### src/rtl/qtu_fmb_scan_pkg.sv
// -----------------------------------------------------------------------------
// qtu_pkg
// Shared types for the Q-table update / find-my-best engine.
//   WORD_WIDTH  : width of every packet and table field
//   qtu_state_t : sequencer states
//   nt_entry_t  : one neighbor-table entry {valid, id, energy, hops, qvalue}
// -----------------------------------------------------------------------------
package qtu_pkg;

    localparam int WORD_WIDTH = 16;

    typedef enum logic [1:0] {
        IDLE      = 2'd0,
        UPD_SCAN  = 2'd1,
        UPD_WRITE = 2'd2,
        FMB_SCAN  = 2'd3
    } qtu_state_t;

    typedef struct packed {
        logic                  valid;
        logic [WORD_WIDTH-1:0] id;
        logic [WORD_WIDTH-1:0] energy;
        logic [WORD_WIDTH-1:0] hops;
        logic [WORD_WIDTH-1:0] qvalue;
    } nt_entry_t;

endpackage

### src/rtl/qtu_fmb_scan_nt_best_cmp.sv
// -----------------------------------------------------------------------------
// nt_best_cmp
// Combinational ranking of a candidate neighbor against the current best.
// A candidate wins on a strictly higher Q, or on equal Q with strictly fewer
// hops. An exact tie does not win, so the earlier-scanned entry is kept.
// Ports:
//   cand_q, cand_hops : candidate Q value and hop count (unsigned)
//   best_q, best_hops : current best Q value and hop count (unsigned)
//   beats             : 1 when the candidate should replace the best
// -----------------------------------------------------------------------------
module nt_best_cmp
    import qtu_pkg::*;
#(
    parameter int WORD_WIDTH = 16
) (
    input  logic [WORD_WIDTH-1:0] cand_q,
    input  logic [WORD_WIDTH-1:0] cand_hops,
    input  logic [WORD_WIDTH-1:0] best_q,
    input  logic [WORD_WIDTH-1:0] best_hops,
    output logic                  beats
);

    logic q_higher;
    logic q_equal;
    logic hops_fewer;

    assign q_higher   = cand_q > best_q;
    assign q_equal    = cand_q == best_q;
    assign hops_fewer = cand_hops < best_hops;
    assign beats      = q_higher || (q_equal && hops_fewer);

endmodule

### src/rtl/qtu_fmb_scan.sv
// -----------------------------------------------------------------------------
// qtu_fmb_scan
// Multi-entry Q-table update and find-my-best scanner for an EER-RL node.
// Owns a neighbor table of NT_DEPTH entries. An accepted update request looks
// the source up (one entry per cycle), then either refines its Q with a
// shift-based learning rate or inserts it into the first free slot. A
// find-my-best request walks the table and reports the highest-Q, then
// fewest-hops neighbor.
//
// Ports:
//   clk, nrst            : clock, synchronous active-low reset
//   en                   : update request pulse (packet fields below)
//   fmb_start            : find-my-best request pulse
//   clear                : invalidate the whole table
//   fSourceID .. fChosenCH : packet fields latched on an accepted update
//   chosenCH             : this node's current cluster head
//   myQValue             : this node's own Q (for better_than_me)
//   nodeID .. nodeQValue : contents of the last entry written
//   neighborCount        : number of valid entries
//   bestID/Hops/QValue   : result of the last scan, best_valid if any entry
//   better_than_me       : best_valid && bestQValue > myQValue (unsigned)
//   busy                 : sequencer not idle
//   QTU_done, FMB_done, nt_full_drop : single-cycle completion pulses
//
// Table entries use qtu_pkg::nt_entry_t, so WORD_WIDTH here must match
// qtu_pkg::WORD_WIDTH.
// -----------------------------------------------------------------------------
module qtu_fmb_scan #(
    parameter  int WORD_WIDTH  = 16,
    parameter  int NT_DEPTH    = 8,
    parameter  int ALPHA_SHIFT = 2,
    localparam int CW          = $clog2(NT_DEPTH + 1)
) (
    input  logic                  clk,
    input  logic                  nrst,
    input  logic                  en,
    input  logic                  fmb_start,
    input  logic                  clear,
    input  logic [WORD_WIDTH-1:0] fSourceID,
    input  logic [WORD_WIDTH-1:0] fSourceHops,
    input  logic [WORD_WIDTH-1:0] fQValue,
    input  logic [WORD_WIDTH-1:0] fEnergyLeft,
    input  logic [WORD_WIDTH-1:0] fChosenCH,
    input  logic [WORD_WIDTH-1:0] chosenCH,
    input  logic [WORD_WIDTH-1:0] myQValue,
    output logic [WORD_WIDTH-1:0] nodeID,
    output logic [WORD_WIDTH-1:0] nodeEnergy,
    output logic [WORD_WIDTH-1:0] nodeHops,
    output logic [WORD_WIDTH-1:0] nodeQValue,
    output logic [CW-1:0]         neighborCount,
    output logic [WORD_WIDTH-1:0] bestID,
    output logic [WORD_WIDTH-1:0] bestHops,
    output logic [WORD_WIDTH-1:0] bestQValue,
    output logic                  best_valid,
    output logic                  better_than_me,
    output logic                  busy,
    output logic                  QTU_done,
    output logic                  FMB_done,
    output logic                  nt_full_drop
);

    import qtu_pkg::*;

    localparam int            IW       = $clog2(NT_DEPTH);
    localparam logic [IW-1:0] LAST_IDX = IW'(NT_DEPTH - 1);

    // Q <- oldQ + ((newQ - oldQ) >>> ALPHA_SHIFT), one bit wider and signed so
    // the difference never wraps. The result lies between oldQ and newQ, so the
    // truncation back to WORD_WIDTH is lossless.
    function automatic logic [WORD_WIDTH-1:0] q_update(
        input logic [WORD_WIDTH-1:0] old_q,
        input logic [WORD_WIDTH-1:0] new_q
    );
        logic signed [WORD_WIDTH:0] diff;
        logic signed [WORD_WIDTH:0] sum;
        diff = $signed({1'b0, new_q}) - $signed({1'b0, old_q});
        sum  = $signed({1'b0, old_q}) + (diff >>> ALPHA_SHIFT);
        return sum[WORD_WIDTH-1:0];
    endfunction

    // Sequencer state and scan bookkeeping
    qtu_state_t    state_q;
    qtu_state_t    state_d;
    logic [IW-1:0] idx_q;
    logic [IW-1:0] free_idx_q;
    logic [IW-1:0] tgt_idx_q;
    logic          free_found_q;
    logic          tgt_hit_q;
    logic          mm_pend_q;

    // Neighbor table
    nt_entry_t     table_q [NT_DEPTH];

    // Latched packet
    logic [WORD_WIDTH-1:0] lat_id_q;
    logic [WORD_WIDTH-1:0] lat_hops_q;
    logic [WORD_WIDTH-1:0] lat_q_q;
    logic [WORD_WIDTH-1:0] lat_energy_q;

    // Running best during FMB_SCAN
    logic                  cur_valid_q;
    logic [WORD_WIDTH-1:0] cur_id_q;
    logic [WORD_WIDTH-1:0] cur_hops_q;
    logic [WORD_WIDTH-1:0] cur_q_q;

    // Registered outputs
    logic [WORD_WIDTH-1:0] node_id_q;
    logic [WORD_WIDTH-1:0] node_energy_q;
    logic [WORD_WIDTH-1:0] node_hops_q;
    logic [WORD_WIDTH-1:0] node_q_q;
    logic [CW-1:0]         count_q;
    logic [WORD_WIDTH-1:0] best_id_q;
    logic [WORD_WIDTH-1:0] best_hops_q;
    logic [WORD_WIDTH-1:0] best_q_q;
    logic                  best_valid_q;
    logic                  qtu_done_q;
    logic                  fmb_done_q;
    logic                  drop_q;

    // Control strobes from the next-state logic
    logic do_clear;
    logic acc_upd;
    logic acc_mm;
    logic acc_fmb;
    logic scan_hit;
    logic scan_ins;
    logic scan_drop;
    logic do_write;
    logic fmb_end;

    // Per-cycle view of the entry under the scan pointer
    logic                  upd_hit_now;
    logic                  slot_free_now;
    logic                  idx_last;
    logic                  cand_beats;
    logic                  fmb_take;
    logic [WORD_WIDTH-1:0] wr_q;

    assign upd_hit_now   = table_q[idx_q].valid && (table_q[idx_q].id == lat_id_q);
    assign slot_free_now = !table_q[idx_q].valid;
    assign idx_last      = idx_q == LAST_IDX;

    nt_best_cmp #(
        .WORD_WIDTH (WORD_WIDTH)
    ) u_best_cmp (
        .cand_q    (table_q[idx_q].qvalue),
        .cand_hops (table_q[idx_q].hops),
        .best_q    (cur_q_q),
        .best_hops (cur_hops_q),
        .beats     (cand_beats)
    );

    // With no running best yet, any valid entry is taken.
    assign fmb_take = table_q[idx_q].valid && (!cur_valid_q || cand_beats);

    assign wr_q = tgt_hit_q ? q_update(table_q[tgt_idx_q].qvalue, lat_q_q) : lat_q_q;

    always_ff @(posedge clk) begin
        if (!nrst) begin
            state_q <= IDLE;
        end else begin
            state_q <= state_d;
        end
    end

    always_comb begin
        state_d   = state_q;
        do_clear  = 1'b0;
        acc_upd   = 1'b0;
        acc_mm    = 1'b0;
        acc_fmb   = 1'b0;
        scan_hit  = 1'b0;
        scan_ins  = 1'b0;
        scan_drop = 1'b0;
        do_write  = 1'b0;
        fmb_end   = 1'b0;
        case (state_q)
            IDLE: begin
                if (clear) begin
                    do_clear = 1'b1;
                end else if (en) begin
                    if (fChosenCH != chosenCH) begin
                        acc_mm = 1'b1;
                    end else begin
                        acc_upd = 1'b1;
                        state_d = UPD_SCAN;
                    end
                end else if (fmb_start) begin
                    acc_fmb = 1'b1;
                    state_d = FMB_SCAN;
                end
            end
            UPD_SCAN: begin
                if (upd_hit_now) begin
                    scan_hit = 1'b1;
                    state_d  = UPD_WRITE;
                end else if (idx_last) begin
                    // The last entry itself may be the first free slot.
                    if (free_found_q || slot_free_now) begin
                        scan_ins = 1'b1;
                        state_d  = UPD_WRITE;
                    end else begin
                        scan_drop = 1'b1;
                        state_d   = IDLE;
                    end
                end
            end
            UPD_WRITE: begin
                do_write = 1'b1;
                state_d  = IDLE;
            end
            FMB_SCAN: begin
                if (idx_last) begin
                    fmb_end = 1'b1;
                    state_d = IDLE;
                end
            end
            default: begin
                state_d = IDLE;
            end
        endcase
    end

    always_ff @(posedge clk) begin
        if (!nrst) begin
            for (int i = 0; i < NT_DEPTH; i++) begin
                table_q[i].valid <= 1'b0;
            end
            idx_q         <= '0;
            free_found_q  <= 1'b0;
            mm_pend_q     <= 1'b0;
            cur_valid_q   <= 1'b0;
            node_id_q     <= '0;
            node_energy_q <= '0;
            node_hops_q   <= '0;
            node_q_q      <= '0;
            count_q       <= '0;
            best_id_q     <= '0;
            best_hops_q   <= '0;
            best_q_q      <= '0;
            best_valid_q  <= 1'b0;
            qtu_done_q    <= 1'b0;
            fmb_done_q    <= 1'b0;
            drop_q        <= 1'b0;
        end else begin
            // A chosenCH mismatch completes one cycle after acceptance.
            qtu_done_q <= mm_pend_q;
            fmb_done_q <= 1'b0;
            drop_q     <= 1'b0;
            mm_pend_q  <= acc_mm;

            if (do_clear) begin
                for (int i = 0; i < NT_DEPTH; i++) begin
                    table_q[i].valid <= 1'b0;
                end
                count_q      <= '0;
                best_valid_q <= 1'b0;
            end

            if (acc_upd) begin
                lat_id_q     <= fSourceID;
                lat_hops_q   <= fSourceHops;
                lat_q_q      <= fQValue;
                lat_energy_q <= fEnergyLeft;
                idx_q        <= '0;
                free_found_q <= 1'b0;
            end

            if (acc_fmb) begin
                idx_q       <= '0;
                cur_valid_q <= 1'b0;
            end

            // --- update scan: one entry per cycle ---
            if (state_q == UPD_SCAN) begin
                idx_q <= idx_last ? '0 : idx_q + IW'(1);
                if (slot_free_now && !free_found_q) begin
                    free_found_q <= 1'b1;
                    free_idx_q   <= idx_q;
                end
            end

            if (scan_hit) begin
                tgt_idx_q <= idx_q;
                tgt_hit_q <= 1'b1;
            end

            if (scan_ins) begin
                tgt_idx_q <= free_found_q ? free_idx_q : idx_q;
                tgt_hit_q <= 1'b0;
            end

            if (scan_drop) begin
                drop_q     <= 1'b1;
                qtu_done_q <= 1'b1;
            end

            // --- write back ---
            if (do_write) begin
                table_q[tgt_idx_q] <= '{valid:  1'b1,
                                        id:     lat_id_q,
                                        energy: lat_energy_q,
                                        hops:   lat_hops_q,
                                        qvalue: wr_q};
                node_id_q     <= lat_id_q;
                node_energy_q <= lat_energy_q;
                node_hops_q   <= lat_hops_q;
                node_q_q      <= wr_q;
                qtu_done_q    <= 1'b1;
                if (!tgt_hit_q) begin
                    count_q <= count_q + CW'(1);
                end
            end

            // --- find-my-best scan: one entry per cycle ---
            if (state_q == FMB_SCAN) begin
                idx_q <= idx_last ? '0 : idx_q + IW'(1);
                if (fmb_take) begin
                    cur_valid_q <= 1'b1;
                    cur_id_q    <= table_q[idx_q].id;
                    cur_hops_q  <= table_q[idx_q].hops;
                    cur_q_q     <= table_q[idx_q].qvalue;
                end
            end

            // The final entry is merged directly into the result so the best
            // outputs land together with FMB_done.
            if (fmb_end) begin
                fmb_done_q   <= 1'b1;
                best_valid_q <= fmb_take || cur_valid_q;
                if (fmb_take) begin
                    best_id_q   <= table_q[idx_q].id;
                    best_hops_q <= table_q[idx_q].hops;
                    best_q_q    <= table_q[idx_q].qvalue;
                end else if (cur_valid_q) begin
                    best_id_q   <= cur_id_q;
                    best_hops_q <= cur_hops_q;
                    best_q_q    <= cur_q_q;
                end else begin
                    best_id_q   <= '0;
                    best_hops_q <= '0;
                    best_q_q    <= '0;
                end
            end
        end
    end

    assign nodeID         = node_id_q;
    assign nodeEnergy     = node_energy_q;
    assign nodeHops       = node_hops_q;
    assign nodeQValue     = node_q_q;
    assign neighborCount  = count_q;
    assign bestID         = best_id_q;
    assign bestHops       = best_hops_q;
    assign bestQValue     = best_q_q;
    assign best_valid     = best_valid_q;
    assign better_than_me = best_valid_q && (best_q_q > myQValue);
    assign busy           = state_q != IDLE;
    assign QTU_done       = qtu_done_q;
    assign FMB_done       = fmb_done_q;
    assign nt_full_drop   = drop_q;

endmodule

### config.mk
export PLATFORM = ihp-sg13g2
export DESIGN_NAME = qtu_fmb_scan
export DESIGN_NICKNAME = d
export VERILOG_FILES = /design/src/rtl/qtu_fmb_scan_pkg.sv /design/src/rtl/qtu_fmb_scan_nt_best_cmp.sv /design/src/rtl/qtu_fmb_scan.sv
export SDC_FILE = /design/constraint.sdc
export NUM_CORES = 1
export LEC_CHECK = 0
export BUFFER_PORTS_ARGS = -buffer_cell sg13g2_buf_4
export CORE_MARGIN = 20
export CORE_UTILIZATION = 40
export DETAILED_ROUTE_END_ITERATION = 7
export GPL_ROUTABILITY_DRIVEN = 0
export PLACE_DENSITY = 0.65
export SLEW_MARGIN = 10
export SYNTH_ARGS = -nofsm -noshare
export SYNTH_HDL_FRONTEND = slang
export SYNTH_HIERARCHICAL = 1
export SYNTH_SLANG_ARGS = --single-unit
### constraint.sdc
create_clock -name clk -period 4.38 [get_ports clk]
set_input_delay 1.095 -clock clk [delete_from_list [all_inputs] [get_ports clk]]
set_output_delay 1.095 -clock clk [all_outputs]
set_load 0.1 [all_outputs]
==> out/metrics.yaml, run 1 <==
relative_slew_slack_pct: 65.1
slowest_stage: "sg13g2_dfrbpq_1"
num_vias: 22984
numClockSinks: 645
clk_latency_ns: 0.35
clockBufferDepth: 3
tritoncts: "built"
first_global_vias: 24158
io-pin-count: 239
path_common_cell: "sg13g2_o21ai_1"
path_buf_inv: 3
placeableCoreArea_um2: 147000
netlist.top_cell.by_area: "sg13g2_dfrbpq_1"
dr.pass1.iters: 5
crit_chain: "buf_8 > buf_1 > mux4_1 > mux2_1 > nor2_1 > nor3_1 > a21oi_2 > nand3_1 > a221oi_1 > nor3_1 > o21ai_1 > o21ai_1 > o21ai_1 > xnor2_1 > a21o_1 > a21o_2 > o21ai_1 > a221oi_1 > buf_1 > a21oi_2"
routed_wirelength_mm: 120
fanout_violations: 1
worstSetupPathDepth: 20
numPortBuffers: 238
leakage_power_summed_over_all_cells_nw: 5130
antenna_violations_before_repair: 0
endpoint_kind: "flip-flop"
gr-total-overflow: 0
placementRows: 101
synth_top_cells_by_area: "sg13g2_dfrbpq_1 53%, sg13g2_mux2_1 14%, sg13g2_mux4_1 8.2%"
cts.htree.levels: 4
first_iter_violations: 937
worst-r2r-setup-slack_ns: 0.32
criticalPathCategory: "reg2reg"
r2r_cells: 20
cts_resized: 0
slowest_delay_ns: 0.31
detail-route-antenna-nets: 0
req_time_crit_path_ns: 4.58
ys_seq_elements: 645
clock.fmax_mhz: 246
drv.max_cap_violation_count: 0
avgViaCountPerCell: 5.86
cts_setup_buffers: 0
cell_area_after_technology_mapping_um2: 59700
tns_ns: 0
placed_cells: 3810
fin_crit_sh_pct: 92.7
timing_max_transition_violations_final: 0
n_antenna_cell: 0
nWellTaps: 0
finalWorstPathRequiredPeriod_ns: 4.06
fp.dieArea_um2: 182000
layout-drive-gt1-share_pct: 10.0
worstPathMaxFanout: 8
synthCells: 2926
share_of_the_yosys_chip_area_belonging_to_registers_pct: 52.9
worst_setup_hold_path_clk_slew_ns: 0.03
grt_first_pass_wirelength_mm: 180
cts_hold_repair.buffers: 0
cts_buffers: 98
average_size_of_a_mapped_cell_um2: 20.4
wl_per_cell_um: 30.5
r2r_end: "nodeQValue[15]$_SDFFE_PN0P_"
finalWorstSetupSlack_ns: 0.319
ff_latch_area_um2: 31600
setup-violations-final: 0
holdCritPathClass: "reg2reg"
synth_warnings: 4
grt_setup_unrepaired: "false"
number_of_nets_in_the_layout: 4027
skew_ns: 0.0202
die_y_um: 426
worstSetupStartpointType: "flip-flop"
violations: "fanout limit"
final_util_pct: 49.5
count_of_cell_types_in_the_netlist: 38
instances_no_fill: 3924
multi_input_area_um2: 25400
detailedPlacementHpwl_mm: 93.1
worstPathArrival_ns: 4.26
hold_viol_final: 0
initial_core_util_pct: 40.5
layout.filler_cells: 8068
synth_top_flop_cell: "sg13g2_dfrbpq_1"
transition_at_the_pin_with_the_smallest_max_transition_slack_ns: 0.874
power.ir.vdd_worst_uv: 7480
cp-endpoint: "nodeQValue[15]$_SDFFE_PN0P_"
post-synth-top-area-fraction_pct: 52.9
worst_path_dominant_cell_family: "compound AO/OA/AOI/OAI gates"
holdCritStartpoint: "lat_energy_q[5]$_DFFE_PP_"
syn_to_final_growth_pct: 22.0
clk_root_buffer_cell: "sg13g2_buf_16"
outcome: "finished with violations"
dp_slack_ns: 0.371
die_w_um: 426
grt_usage_pct: 8.38
detail_route.drc_violations: 0
power.density_cell_area_nw_per_um2: 201
grt_max_degree: 17
==> layout by cell type, fill, tap and decap left out, drive strengths merged <==
cell type  netlist  final
dfrbpq         645    645
tiehi            1    645
buf            289    643
mux2           449    449
nand2          338    338
o21ai          230    230
nor2           151    151
nand3          144    144
a21oi          135    135
mux4           129    129
xnor2           82     82
inv             61     61
nand2b          53     53
nor3            28     28
nor2b           27     27
nand4           25     25
and2            23     23
a21o            22     22
a221oi          20     20
xor2            16     16
or2             13     13
a22oi           10     10
nor4            10     10
nand3b           6      6
or3              6      6
and4             6      6
and3             5      5
or4              2      2
==> layout make-up <==
| type | instances | area share (%) |
|---|---|---|
| inverters | 61 | 0.463 |
| flip-flops and latches | 645 | 43.4 |
| tie cells | 645 | 6.42 |
| repair buffers | 529 | 7.79 |
| clock buffers | 114 | 7.06 |
| multi-input cells | 1930 | 34.9 |
==> cells by family (layout without fill, tap and decap cells) <==
family,after synthesis,after routing,share of synthesized area [%]
and+or+nand+nor,837,837,11.6
DFF,645,645,52.9
muxes,578,578,21.9
AOI/OAI and AO/OA,417,417,6.78
buffers and inverters,350,704,4.49
xor gates and xnor gates,98,98,2.38
other,1,645,0.0122
==> state kept, by name, summed over array words and instances (netlist names), 4 cells and up, named ones only <==
name,flops
table_q,392
bestID,16
nodeHops,16
cur_q_q,16
nodeEnergy,16
nodeQValue,16
lat_id_q,16
bestQValue,16
neighborCount,4
lat_hops_q,16
nodeID,16
lat_energy_q,16
cur_id_q,16
lat_q_q,16
cur_hops_q,16
bestHops,16
==> stage by stage <==
| step | area, µm² | total power [W] | hold WS (ns) |
|---|---|---|---|
| 2_1_floorplan | 64400 | 0.00889 | 0.272 |
| 5_1_grt | 72900 | 0.0150 | 0.311 |
| 4_1_cts | 72900 | 0.0147 | 0.297 |
| 3_5_place_dp | 67700 | 0.00910 | 0.288 |
| 3_3_place_gp | 67700 | 0.00909 | 0.282 |
| 6_report | 72900 | 0.0147 | 0.292 |
==> report_power, final <==
part / internal, W / switching [W]
logic: 0.000400 / 0.000586
clock network: 0.00376 / 0.00184
registers: 0.00804 / 0.0000343
==> worst min-delay path by stage <==
stage	endpoint	slack, ns	cells after the start
finish	nodeEnergy[5]$_SDFFE_PN0P_	0.29	2
floorplan	table_q[4][0]$_DFFE_PP_	0.27	2
global placement	table_q[0][12]$_DFFE_PP_	0.28	2
global route	nodeHops[0]$_SDFFE_PN0P_	0.31	2
CTS	nodeEnergy[5]$_SDFFE_PN0P_	0.30	2
detailed placement	nodeEnergy[10]$_SDFFE_PN0P_	0.29	2
==> worst register-to-register path, stage by stage (launching register included) <==
cell,delay [ns]
sg13g2_dfrbpq_1,0.31
sg13g2_buf_8,0.16
sg13g2_buf_1,0.17
sg13g2_mux4_1,0.29
sg13g2_mux2_1,0.23
sg13g2_nor2_1,0.13
sg13g2_nor3_1,0.08
sg13g2_a21oi_2,0.13
sg13g2_nand3_1,0.22
sg13g2_a221oi_1,0.27
sg13g2_nor3_1,0.10
sg13g2_o21ai_1,0.21
sg13g2_o21ai_1,0.19
sg13g2_o21ai_1,0.23
sg13g2_xnor2_1,0.22
sg13g2_a21o_1,0.16
sg13g2_a21o_2,0.08
sg13g2_o21ai_1,0.08
sg13g2_a221oi_1,0.25
sg13g2_buf_1,0.30
sg13g2_a21oi_2,0.11
==> layer usage <==
layer / global-route usage [%] / up-vias / routed length, µm
Metal5: 0 / - / 4
Metal4: 0.0364 / 2 / 1740
Metal3: 14.3 / 282 / 55600
Metal2: 19.7 / 10446 / 62400
Metal1: - / 12254 / -
==> synth_stat cells, types with 23 or more instances <==
master           count
sg13g2_nand2b_1     52
sg13g2_nand2_1     335
sg13g2_xnor2_1      82
sg13g2_nor2b_1      27
sg13g2_mux2_1      449
sg13g2_buf_1       258
sg13g2_inv_1        58
sg13g2_mux4_1      129
sg13g2_nor3_1       28
sg13g2_nor2_1      151
sg13g2_o21ai_1     230
sg13g2_a21oi_1     124
sg13g2_and2_1       23
sg13g2_nand4_1      25
sg13g2_dfrbpq_1    645
sg13g2_nand3_1     144
Note: power is estimated with default switching activity, not from simulation.
==> inputs of run 2 (changes only) <==
Settings changed: GPL_TIMING_DRIVEN set to 0.
==> out/metrics.yaml, run 2 (synthesis results as in run 1) <==
hold_viol_final: 0
die_w_um: 426
syn_to_final_growth_pct: 25.7
clockPowerShare_pct: 38.1
antenna_violations_before_repair: 2
layout-drive-gt1-share_pct: 11.1
power.density_cell_area_nw_per_um2: 198
initial_core_util_pct: 40.5
detailedPlacementHpwl_mm: 119
drv.max_cap_violation_count: 0
timing_max_transition_violations_final: 0
power.combinational.fraction_pct: 7.5
gr-total-overflow: 0
clock.fmax_mhz: 243
tritoncts: "built"
worstPathMaxFanout: 8
dr.pass1.iters: 5
fp.dieArea_um2: 182000
power.ir.vdd_worst_uv: 8730
grt_first_pass_wirelength_mm: 213
power.sequential.fraction_pct: 54.4
routed_wirelength_mm: 149
relative_slew_slack_pct: 71.7
commonest_non_fill_non_tap_cells_in_the_layout: "645 x sg13g2_tiehi, 644 x sg13g2_dfrbpq_1, 449 x sg13g2_mux2_1, 439 x sg13g2_buf_1, 335 x sg13g2_nand2_1"
skew_ns: 0.0140
leakage_power_summed_over_all_cells_nw: 5000
setup-violations-final: 0
numClockSinks: 645
worst_setup_hold_path_clk_slew_ns: 0.03
largest_register: "table_q"
dpl_cell_area_um2: 69400
io-pin-count: 239
post-layout-total-power_w: 0.0148
post-route-cell-area_um2: 75000
power_switching_w: 0.00257
num_vias: 24844
endpoint_kind: "flip-flop"
final_util_pct: 50.9
final_common_cell: "sg13g2_tiehi"
worstPathArrival_ns: 4.34
clk_latency_ns: 0.35
r2r_cells: 27
n_antenna_cell: 0
detail_route.drc_violations: 0
numPortBuffers: 235
outcome: "finished with violations"
finalWorstPathRequiredPeriod_ns: 4.12
fin_crit_sh_pct: 94.1
avgViaCountPerCell: 5.98
p_sw_share_pct: 17.3
nWellTaps: 0
transition_at_the_pin_with_the_smallest_max_transition_slack_ns: 0.709
detail-route-antenna-nets: 0
die_y_um: 426
r2r_end: "bestID[10]$_SDFFE_PN0P_"
worstSetupStartpointType: "flip-flop"
cts_buffers: 98
first_global_vias: 25757
grt_usage_pct: 10.4
largest_register_ff_count: 392
req_time_crit_path_ns: 4.60
number_of_nets_in_the_layout: 4256
clockBufferDepth: 3
criticalPathCategory: "reg2reg"
worst-r2r-setup-slack_ns: 0.26
cts.htree.levels: 4
grt_max_degree: 17
cp-endpoint: "bestID[10]$_SDFFE_PN0P_"
internal-power_w: 0.0123
holdCritPathClass: "reg2reg"
placeableCoreArea_um2: 147000
cts_hold_repair.buffers: 0
first_iter_violations: 1483
clk_root_buffer_cell: "sg13g2_buf_16"
violations: "fanout limit"
fanout_violations: 1
wl_per_cell_um: 35.8
placementRows: 101
==> run 2: changes by cell type in the layout (fill, tap and decap cells not counted), moves of 2 or more <==
cell | before | now
sg13g2_a21oi_1 | 124 | 122
sg13g2_a21oi_2 | 11 | 13
sg13g2_buf_1 | 269 | 439
sg13g2_buf_16 | 113 | 115
sg13g2_buf_2 | 15 | 38
sg13g2_buf_4 | 241 | 266
sg13g2_buf_8 | 5 | 14
sg13g2_nor4_1 | 9 | 6
sg13g2_nor4_2 | 1 | 4
==> run 2: power groups by stage <==
stage | Clock, W | Combinational (W) | Sequential [W]
2_1_floorplan | 0 | 0.000736 | 0.00816
3_3_place_gp | 0 | 0.00103 | 0.00813
3_5_place_dp | 0 | 0.00107 | 0.00813
4_1_cts | 0.00565 | 0.00109 | 0.00807
5_1_grt | 0.00586 | 0.00122 | 0.00807
6_report | 0.00564 | 0.00112 | 0.00807
==> run 2: cell type report <==
| class | instances | area, µm² |
|---|---|---|
| buffer | 287 | 2380 |
| inverter | 61 | 339 |
| fill | 8065 | 72300 |
| tie | 645 | 4680 |
| timing repair buffer | 471 | 5410 |
| multi-input combinational | 1930 | 25500 |
| clock buffer | 114 | 5150 |
| sequential | 645 | 31600 |
==> run 2: metal layers <==
layer   vias to the layer above  GRT usage (%)  wire length [µm]
Metal1                    12692              -                 -
Metal2                    11642           24.4             75300
Metal3                      497           17.7             69400
Metal4                       13          0.205              3970
Metal5                        -              0               132
==> run 2: metrics by stage <==
stage	hold slack [ns]	TNS, ns	std cells	setup slack, ns
finish	0.290	0	4153	0.261
global route	0.309	-0.532	4153	-0.0517
CTS	0.289	0	4147	0.00412
detailed placement	0.285	-153.20	4019	-1.89
global placement	0.282	-70.75	3805	-1.12
floorplan	0.272	0	3570	0.696
==> run 2: repair_timing <==
action / CTS / global route
pin swaps: 7 / 11
setup buffers: 16 / 6
cloned: 0 / 0
gates resized for setup: 63 / 35
endpoints found under the hold margin: 0 / 0
setup endpoints to repair: 175 / 82
==> run 2: how the worst min path moves through the flow <==
stage	from	endpoint	slack (ns)	depth (start not counted)
5_1_grt	lat_energy_q[8]$_DFFE_PP_	nodeEnergy[8]$_SDFFE_PN0P_	0.31	2
4_1_cts	lat_energy_q[8]$_DFFE_PP_	nodeEnergy[8]$_SDFFE_PN0P_	0.29	2
3_5_place_dp	lat_energy_q[8]$_DFFE_PP_	nodeEnergy[8]$_SDFFE_PN0P_	0.29	2
3_3_place_gp	table_q[1][9]$_DFFE_PP_	table_q[1][9]$_DFFE_PP_	0.28	2
6_report	lat_energy_q[8]$_DFFE_PP_	nodeEnergy[8]$_SDFFE_PN0P_	0.29	2
2_1_floorplan	table_q[4][0]$_DFFE_PP_	table_q[4][0]$_DFFE_PP_	0.27	2
==> run 2: critical path, stage by stage (launching register included) <==
cell             delay [ns]
sg13g2_dfrbpq_1        0.17
sg13g2_buf_1           0.11
sg13g2_buf_8           0.13
sg13g2_buf_4           0.14
sg13g2_buf_8           0.12
sg13g2_buf_2           0.14
sg13g2_buf_8           0.13
sg13g2_buf_4           0.14
sg13g2_buf_8           0.13
sg13g2_mux4_1          0.24
sg13g2_mux2_1          0.20
sg13g2_nand2b_1        0.07
sg13g2_nand4_1         0.18
sg13g2_nor4_2          0.21
sg13g2_a21oi_2         0.10
sg13g2_a221oi_1        0.36
sg13g2_nor2_1          0.09
sg13g2_a22oi_1         0.10
sg13g2_o21ai_1         0.08
sg13g2_buf_1           0.11
sg13g2_buf_1           0.11
sg13g2_buf_2           0.18
sg13g2_buf_1           0.16
sg13g2_buf_1           0.19
sg13g2_nand3_1         0.09
sg13g2_nand3_1         0.17
sg13g2_o21ai_1         0.08
sg13g2_nor2_1          0.06
==> inputs of run 3 (changes only) <==
Settings changed: BUFFER_PORTS_ARGS -buffer_cell sg13g2_buf_4 to unset, CORE_UTILIZATION 40 to 60, DONT_BUFFER_PORTS set to 1, PLACE_DENSITY 0.65 to 0.86, SYNTH_HIERARCHICAL 1 to unset.
==> out/metrics.yaml, run 3 <==
outcome: "finished with violations"
violations: "fanout limit"
worst_path_dominant_cell_family: "compound AO/OA/AOI/OAI gates"
power.density_cell_area_nw_per_um2: 203
slowest_delay_ns: 0.41
io-pin-count: 239
finalWorstPathRequiredPeriod_ns: 4.27
antenna_violations_before_repair: 0
clockBufferDepth: 3
first_iter_violations: 2178
commonest_non_fill_non_tap_cells_in_the_layout: "645 x sg13g2_tiehi, 644 x sg13g2_dfrbpq_1, 436 x sg13g2_mux2_1, 428 x sg13g2_buf_1, 363 x sg13g2_nand2_1"
grt_first_pass_wirelength_mm: 217
relative_slew_slack_pct: 78.5
gr-total-overflow: 0
clk_root_buffer_cell: "sg13g2_buf_16"
fin_crit_sh_pct: 97.5
hold_viol_final: 0
synth.most_common_cell: "sg13g2_dfrbpq_1"
synthTopCellsByCount: "645 x sg13g2_dfrbpq_1, 438 x sg13g2_mux2_1, 364 x sg13g2_nand2_1, 297 x sg13g2_o21ai_1, 240 x sg13g2_buf_1"
n_antenna_cell: 0
layout-drive-gt1-share_pct: 6.67
num_vias: 26348
fanout_violations: 1
layout.filler_cells: 3893
worstPathMaxFanout: 2
drv.max_cap_violation_count: 0
power.ir.vdd_worst_uv: 4480
endpoint_kind: "output port"
netlist.top_cell.by_area: "sg13g2_dfrbpq_1"
synth_warnings: 1
first_global_vias: 25828
numClockSinks: 645
fp.dieArea_um2: 128000
worstSetupStartpointType: "primary input"
worst_setup_hold_path_clk_slew_ns: 0.02
detailedPlacementHpwl_mm: 113
grt_max_degree: 17
wl_per_cell_um: 38.1
transition_at_the_pin_with_the_smallest_max_transition_slack_ns: 0.540
tns_ns: 0
routed_wirelength_mm: 151
skew_ns: 0.0163
clk_latency_ns: 0.35
average_size_of_a_mapped_cell_um2: 20.3
clock.fmax_mhz: 234
path_common_cell: "sg13g2_o21ai_1"
post-layout-total-power_w: 0.0147
cts.htree.levels: 4
synthCells: 2985
synth_top_cells_by_area: "sg13g2_dfrbpq_1 52%, sg13g2_mux2_1 13%, sg13g2_mux4_1 8.1%"
cell_area_after_technology_mapping_um2: 60700
nWellTaps: 0
largest_register: "table_q"
final_common_cell: "sg13g2_tiehi"
synth_top_flop_cell: "sg13g2_dfrbpq_1"
initial_core_util_pct: 60.9
worstSetupPathDepth: 16
path_buf_inv: 0
tritoncts: "built"
post-synth-top-area-fraction_pct: 52.1
die_w_um: 358
crit_chain: "nand2b_1 > a221oi_1 > a21oi_1 > nand2_1 > a221oi_1 > o21ai_1 > a21oi_1 > nor2_1 > o21ai_1 > a21o_1 > o21ai_1 > a22oi_1 > nor4_1 > o21ai_1 > nand3_1 > and3_1"
r2r_end: "bestID[9]$_SDFFE_PN0P_"
ys_seq_elements: 645
slowest_stage: "sg13g2_and3_1"
setup-violations-final: 0
grt_usage_pct: 15.1
cts_buffers: 98
placeableCoreArea_um2: 99700
worst-r2r-setup-slack_ns: 0.16
timing_max_transition_violations_final: 0
worstPathArrival_ns: 3.17
detail_route.drc_violations: 0
req_time_crit_path_ns: 3.28
finalWorstSetupSlack_ns: 0.111
number_of_nets_in_the_layout: 4077
syn_to_final_growth_pct: 19.6
placementRows: 83
count_of_cell_types_in_the_netlist: 38
largest_register_ff_count: 392
criticalPathCategory: "in2out"
holdCritPathClass: "reg2reg"
dr.pass1.iters: 5
numPortBuffers: 0
setup.worst_path.start: "myQValue[1]"
die_y_um: 358
r2r_cells: 25
cp-endpoint: "better_than_me"
final_util_pct: 72.8
leakage_power_summed_over_all_cells_nw: 2250
dp_slack_ns: -2.11
share_of_the_yosys_chip_area_belonging_to_registers_pct: 52.1
detail-route-antenna-nets: 0
avgViaCountPerCell: 6.63
-- run 3: worst min path at each step --
stage                                from                           to  slack [ns]  depth (start not counted)
3_3_place_gp    table_q[1][64]$_SDFF_PP1_    table_q[1][64]$_SDFF_PP1_        0.28                          2
4_1_cts        lat_energy_q[11]$_DFFE_PP_  nodeEnergy[11]$_SDFFE_PN0P_        0.28                          2
2_1_floorplan   table_q[3][64]$_SDFF_PP1_    table_q[3][64]$_SDFF_PP1_        0.27                          2
3_5_place_dp    table_q[3][64]$_SDFF_PP1_    table_q[3][64]$_SDFF_PP1_        0.28                          2
5_1_grt         lat_energy_q[5]$_DFFE_PP_   nodeEnergy[5]$_SDFFE_PN0P_        0.31                          2
6_report       lat_energy_q[13]$_DFFE_PP_  nodeEnergy[13]$_SDFFE_PN0P_        0.29                          2
-- run 3: report_power, final --
group	total [W]	internal [W]	switching [W]
Sequential	0.00811	0.00805	0.0000656
Combinational	0.00101	0.000440	0.000565
Clock	0.00563	0.00376	0.00187
Total	0.0147	0.0122	0.00250
-- run 3: worst reg2reg max path, stage by stage (launching register included) --
cell	delay, ns
sg13g2_dfrbpq_1	0.24
sg13g2_buf_8	0.14
sg13g2_buf_2	0.13
sg13g2_buf_8	0.12
sg13g2_buf_4	0.13
sg13g2_buf_8	0.12
sg13g2_buf_2	0.14
sg13g2_buf_8	0.14
sg13g2_buf_4	0.15
sg13g2_buf_8	0.12
sg13g2_buf_4	0.15
sg13g2_mux4_1	0.23
sg13g2_nor2b_1	0.09
sg13g2_a21oi_1	0.32
sg13g2_xor2_1	0.20
sg13g2_nand4_1	0.16
sg13g2_or4_1	0.27
sg13g2_a21oi_1	0.09
sg13g2_a21o_1	0.12
sg13g2_buf_1	0.08
sg13g2_buf_2	0.08
sg13g2_buf_1	0.20
sg13g2_buf_2	0.16
sg13g2_buf_1	0.23
sg13g2_mux2_1	0.23
sg13g2_a21oi_1	0.07
-- run 3: what timing repair did --
action	CTS	global route
setup endpoints to repair	140	118
endpoints found under the hold margin	0	0
resized for setup	65	27
pin swaps	7	15
setup buffers	3	9
hold buffers	0	0
-- run 3: final cells by class --
| type | count | area (µm²) | share of cell area, % |
|---|---|---|---|
| Clock buffer | 114 | 5150 | 7.10 |
| Inverter | 86 | 477 | 0.658 |
| Tie cell | 645 | 4680 | 6.45 |
| Multi-Input combinational cell | 1925 | 25500 | 35.1 |
| Buffer | 327 | 3220 | 4.43 |
| Sequential cell | 645 | 31600 | 43.6 |
| Timing Repair Buffer | 232 | 1950 | 2.69 |
-- run 3: cell families after synthesis --
group	synth area share, %
other cells	0.0120
buf+inv	6.03
simple gates	9.47
mux	21.3
compound gates	8.68
flops	52.1
xor+xnor	2.39
-- run 3: per-stage QoR --
stage | hold slack (ns) | area [µm²] | std cells
6_report | 0.292 | 72500 | 3974
5_1_grt | 0.310 | 72500 | 3974
4_1_cts | 0.283 | 72400 | 3964
3_5_place_dp | 0.282 | 66900 | 3848
3_3_place_gp | 0.279 | 65300 | 3629
2_1_floorplan | 0.266 | 65300 | 3629
-- run 3: per-layer routing --
| metal | up-vias | wire (µm) | track usage, % |
|---|---|---|---|
| Metal1 | 12402 | - | - |
| Metal5 | - | 671 | 0.125 |
| Metal4 | 53 | 12400 | 1.94 |
| Metal2 | 12428 | 69900 | 35.1 |
| Metal3 | 1465 | 68400 | 24.5 |
